===== config.mk =====
export PLATFORM = ihp-sg13g2
export DESIGN_NAME = fixed_weight_loc_gen
export DESIGN_NICKNAME = d
export VERILOG_FILES = /design/src/rtl/fixed_weight_loc_gen.sv
export SDC_FILE = /design/constraint.sdc
export NUM_CORES = 2
export LEC_CHECK = 0
export BUFFER_PORTS_ARGS = -buffer_cell sg13g2_buf_1
export CORE_MARGIN = 20
export CORE_UTILIZATION = 68
export CTS_CLUSTER_DIAMETER = 150
export DETAILED_ROUTE_END_ITERATION = 7
export GPL_TIMING_DRIVEN = 0
export PLACE_DENSITY = 0.94
export SLEW_MARGIN = 20
export SYNTH_ARGS = -nofsm -noshare
export SYNTH_HDL_FRONTEND = slang
export SYNTH_SLANG_ARGS = --single-unit

===== constraint.sdc =====
create_clock -name clk -period 5.9 [get_ports clk]
set_input_delay 0.295 -clock clk [delete_from_list [all_inputs] [get_ports clk]]
set_output_delay 0.295 -clock clk [all_outputs]
set_load 0.01 [all_outputs]

===== src/rtl/fixed_weight_loc_gen.sv =====
// Fixed-weight location generator: rejection-samples random words into WEIGHT distinct
// positions in [0,N), mirrors each accepted position on a write strobe and stores it for readback.
module fixed_weight_loc_gen #(
  parameter string parameter_set = "hqc128",
  parameter int    N          = (parameter_set == "hqc256") ? 57637 :
                                (parameter_set == "hqc192") ? 35851 : 17669,
  parameter int    M          = (parameter_set == "hqc128") ? 15 : 16,
  parameter int    WEIGHT     = (parameter_set == "hqc256") ? 131 :
                                (parameter_set == "hqc192") ? 100 : 66,
  parameter int    LOG_WEIGHT = $clog2(WEIGHT)
) (
  input  logic                  clk,
  input  logic                  rst,
  input  logic                  start,
  input  logic [31:0]           rand_in,
  input  logic                  rand_valid,
  output logic                  rand_ready,
  output logic                  loc_wr_en,
  output logic [LOG_WEIGHT-1:0] loc_wr_addr,
  output logic [M-1:0]          loc_wr_data,
  input  logic                  rd_en,
  input  logic [LOG_WEIGHT-1:0] rd_addr,
  output logic [M-1:0]          rd_data,
  output logic                  busy,
  output logic                  done
);

  typedef enum logic [1:0] {IDLE, SAMPLE, CHECK, DONE} state_t;

  localparam logic [M:0]          N_LIMIT    = (M+1)'(N);
  localparam logic [LOG_WEIGHT:0] LAST_COUNT = (LOG_WEIGHT+1)'(WEIGHT - 1);

  state_t                state;
  logic [LOG_WEIGHT:0]   count;
  logic [M-1:0]          cand_reg;
  logic [M-1:0]          cand;
  logic [M-1:0]          loc_mem [WEIGHT];
  logic [WEIGHT-1:0]     match;
  logic                  dup;
  logic                  mem_we;
  logic                  unused_rand;

  assign cand        = rand_in[M-1:0];
  assign unused_rand = ^rand_in[31:M];
  assign rand_ready  = (state == SAMPLE);

  // Only entries already written in this run take part, so stale contents never reject a candidate.
  for (genvar gi = 0; gi < WEIGHT; gi++) begin : g_dup
    assign match[gi] = (count > (LOG_WEIGHT+1)'(gi)) && (loc_mem[gi] == cand_reg);
  end

  assign dup    = |match;
  assign mem_we = !rst && (state == CHECK) && !dup;

  always_ff @(posedge clk) begin
    if (rst) begin
      state       <= IDLE;
      count       <= '0;
      cand_reg    <= '0;
      loc_wr_en   <= 1'b0;
      loc_wr_addr <= '0;
      loc_wr_data <= '0;
      busy        <= 1'b0;
      done        <= 1'b0;
    end else begin
      loc_wr_en <= 1'b0;
      done      <= 1'b0;
      case (state)
        IDLE: begin
          if (start) begin
            count <= '0;
            busy  <= 1'b1;
            state <= SAMPLE;
          end
        end
        SAMPLE: begin
          if (rand_valid && ({1'b0, cand} < N_LIMIT)) begin
            cand_reg <= cand;
            state    <= CHECK;
          end
        end
        CHECK: begin
          if (dup) begin
            state <= SAMPLE;
          end else begin
            count       <= count + 1'b1;
            loc_wr_en   <= 1'b1;
            loc_wr_addr <= count[LOG_WEIGHT-1:0];
            loc_wr_data <= cand_reg;
            state       <= (count == LAST_COUNT) ? DONE : SAMPLE;
          end
        end
        DONE: begin
          done  <= 1'b1;
          busy  <= 1'b0;
          state <= IDLE;
        end
        default: state <= IDLE;
      endcase
    end
  end

  // Location store: array is never cleared; read port works in every state.
  always_ff @(posedge clk) begin
    if (mem_we) begin
      loc_mem[count[LOG_WEIGHT-1:0]] <= cand_reg;
    end
    if (rst) begin
      rd_data <= '0;
    end else if (rd_en) begin
      rd_data <= loc_mem[rd_addr];
    end
  end

endmodule


==> metrics.txt <==
CTS H-tree depth 6; Worst-path clk slew 0.02 ns; die span in y 572 um; Clk Latency, worst-skew pair 0.46 ns; Netlist cell types 37; MaxCap Viol Count 0; # IOs 85; Switching Fraction 17.3%; via/cell ratio 8.43; Starting Density 68.9%; Finished Core Util 81.4%; final net count 10400; DRT iter0 DRCs 13200; status finished with violations; Worst EP required 6.21 ns; Slew @ Worst Pin 1.01 ns; Final Max Tran Viols 0; well-tap cell count 0; sequential power share 55.3%; Yosys Warn Count 1; CTS sink cnt 1985; static leakage 5320 nW; Hold Path Sink cand_reg[10]; 1st-pass router iterations 6; P per Cell Area 145 nW/um2; Final Critical Period 6.12 ns; Reg2Reg Capture Point loc_wr_data[2]; postcts setup bufs 0; total negative slack -1.69 ns; Startpoint Class flop; pins over their fanout limit 4; Post-Route WL 732000 um; final hold violation count 0; CP endpoint kind flop; P_int 27.3 mW; hold depth 4; Core Region 279000 um2; reg2reg path depth 23; Horiz. Die Dim 572 um; Vias 87500; # port buffers 58; CP Data Arrival Time 6.43 ns; Syn Inst Count 7344; worst min path class in2reg; global-route wire length before repair 936000 um; Routed Antenna Nets 0; Final GP Congestion 0.744; area share of the largest cell type after synthesis 50.6%; GRT Residual Overflow 0; clock buffer depth 4; # DRC 0; unrepaired setup endpoints after global routing no; TritonCTS clock tree built; initial antenna violation count 11; total CTS buffers 330; Comb power frac 5.7%; layout cell share with drive strength beyond 1 8.01%; Area Growth Syn to Fin 18.1%; Compound-Gate Fraction of Synth Area 0.713%; sequential-to-total area share from yosys stat 50.6%; area share of xor/xnor cells in the synthesized design 7.48%; routed len/inst 70.6 um; simple-gate share of the synthesized area 3.95%; failing checks max-fanout violations, negative setup slack; post-synthesis mux area share 30.6%; Slew Limit Headroom 59.8%; DP Wirelength 556000 um; most common cell in the synthesized netlist dfrbpq_1; vias in the first global route 79000; Peak Freq 163 MHz; overall routing resource usage 27.7%; Crit Path Category reg2reg; post-synth top area cell dfrbpq_1; main flop type after synthesis dfrbpq_1; number of flip-flops in the largest register 1920; Post-synth top cells dfrbpq_1 (1985), mux2_1 (1949), mux4_1 (616); endpoints failing setup 10; post-placement setup slack 0.127 ns; period utilization 104%; Worst Hold Launch rand_in[10]; total power 33.0 mW; maximum vdd ir drop 3.11 mV; synth top area cells dfrbpq_1 (51%), mux2_1 (18%), mux4_1 (12%), xor2_1 (4.2%), xnor2_1 (3.2%); FP Rows 139; Critical Path Fanout Max 8; Die ar. 327000 um2; sw power 5.72 mW; Synth Cell Area 192000 um2; largest family of logic cells by synthesized area multiplexers; CTS root buf buf_16; reg2reg setup slack -0.22 ns; Clk network pwr share 39.0%; final worst slack -0.221 ns; Worst R2R Start cand_reg[5]; Setup Skew 0.0263 ns; syn_area_per_cell 26.2 um2; register bit total from synthesis 1985; largest net degree at the start of global routing 17
-- placed cells by master (no fill, tap or decap), types with 5 or more instances in the layout --
cell / n
antennanp: 17
nor2_1: 67
mux4_1: 616
dlygate4sd3_1: 7
a21oi_1: 60
nor3_1: 42
buf_4: 178
tiehi: 1985
nor4_2: 10
buf_1: 1078
and2_1: 15
mux2_1: 1949
a21o_1: 5
nor4_1: 151
a221oi_1: 6
buf_2: 70
xnor2_1: 430
nand2b_1: 28
nand2_1: 110
xor2_1: 561
nor2b_1: 32
inv_1: 15
o21ai_1: 57
buf_8: 152
nand3_1: 124
nand4_1: 147
buf_16: 407
a22oi_1: 12
and3_1: 31
dfrbpq_1: 1985
-- layout make-up --
type | count | area (um2)
flip-flops and latches | 1985 | 97200
repair buffers | 689 | 5070
inverters | 16 | 88.9
clock buffers | 338 | 15300
tie cells | 1985 | 14400
multi-input cells | 4477 | 82200
fillers | 8196 | 52000
clock inverters | 1 | 7.26
diodes | 17 | 92.5
plain buffers | 865 | 12800
-- logic make-up (layout without fill, tap and decap cells) --
family	after synthesis	after routing
AND/OR/NAND/NOR	779	779
flip-flops	1985	1985
other	1	2002
XOR/XNOR	991	991
multiplexers	2565	2565
buffers and inverters	881	1909
AO/OA/AOI/OAI	142	142
-- per-stage QoR --
stage / hold slack, ns / area [um2] / instances
6_report: 0.160 / 227000 / 10400
5_1_grt: 0.000326 / 227000 / 10400
4_1_cts: 0.00212 / 227000 / 10400
3_5_place_dp: 0.293 / 212000 / 10000
3_3_place_gp: 0.286 / 207000 / 9386
2_1_floorplan: 0.298 / 207000 / 9328
-- power groups by stage --
stage | Combinational [mW] | Sequential (mW) | Clock (mW)
after detailed placement | 1.69 | 18.4 | 0
after global routing | 1.85 | 18.3 | 13.1
after CTS | 1.71 | 18.3 | 12.6
final | 1.89 | 18.3 | 12.9
after floorplan | 1.01 | 18.4 | 0
after global placement | 1.55 | 18.4 | 0
-- critical path, cell delays in order (launching register included) --
cell,delay (ns)
dfrbpq_1,0.17
buf_2,0.11
buf_8,0.10
buf_1,0.38
buf_8,0.21
buf_1,0.62
buf_8,0.25
buf_1,0.57
xnor2_1,0.23
nand4_1,0.30
nor3_1,0.63
nor4_2,0.21
nand4_1,0.10
buf_2,0.11
or3_1,0.14
buf_4,0.12
buf_8,0.08
buf_1,0.30
buf_8,0.18
buf_1,0.29
buf_8,0.16
buf_1,0.39
nand2_1,0.15
a21oi_1,0.10
-- worst max-delay path by stage --
stage	end	slack, ns	cells after the start	start
after global routing	loc_wr_data[2]	0.006	23	cand_reg[5]
after CTS	loc_wr_data[2]	0.06	24	cand_reg[9]
final	loc_wr_data[2]	-0.22	23	cand_reg[5]
after floorplan	loc_mem[15][10]	3.70	19	count[7]
after detailed placement	loc_wr_data[2]	0.13	24	cand_reg[9]
after global placement	rd_data[7]	1.93	10	rd_addr[1]
-- what timing repair did --
| action | CTS | global route |
|---|---|---|
| hold endpoints to repair | 2 | 5 |
| gates resized for setup | 0 | 2 |
| hold buffers | 2 | 5 |
| setup endpoints to repair | 0 | 10 |
-- layer usage --
metal	vias to the layer above	part of all wire (%)	track usage, %	routed length (um)
Metal3	10200	37	38.8	272000
Metal1	33000	-	-	-
Metal5	-	5.0	3.11	36800
Metal2	41600	35	54.3	259000
Metal4	2594	22	17.4	164000
Note: power is estimated with default switching activity, not from simulation.
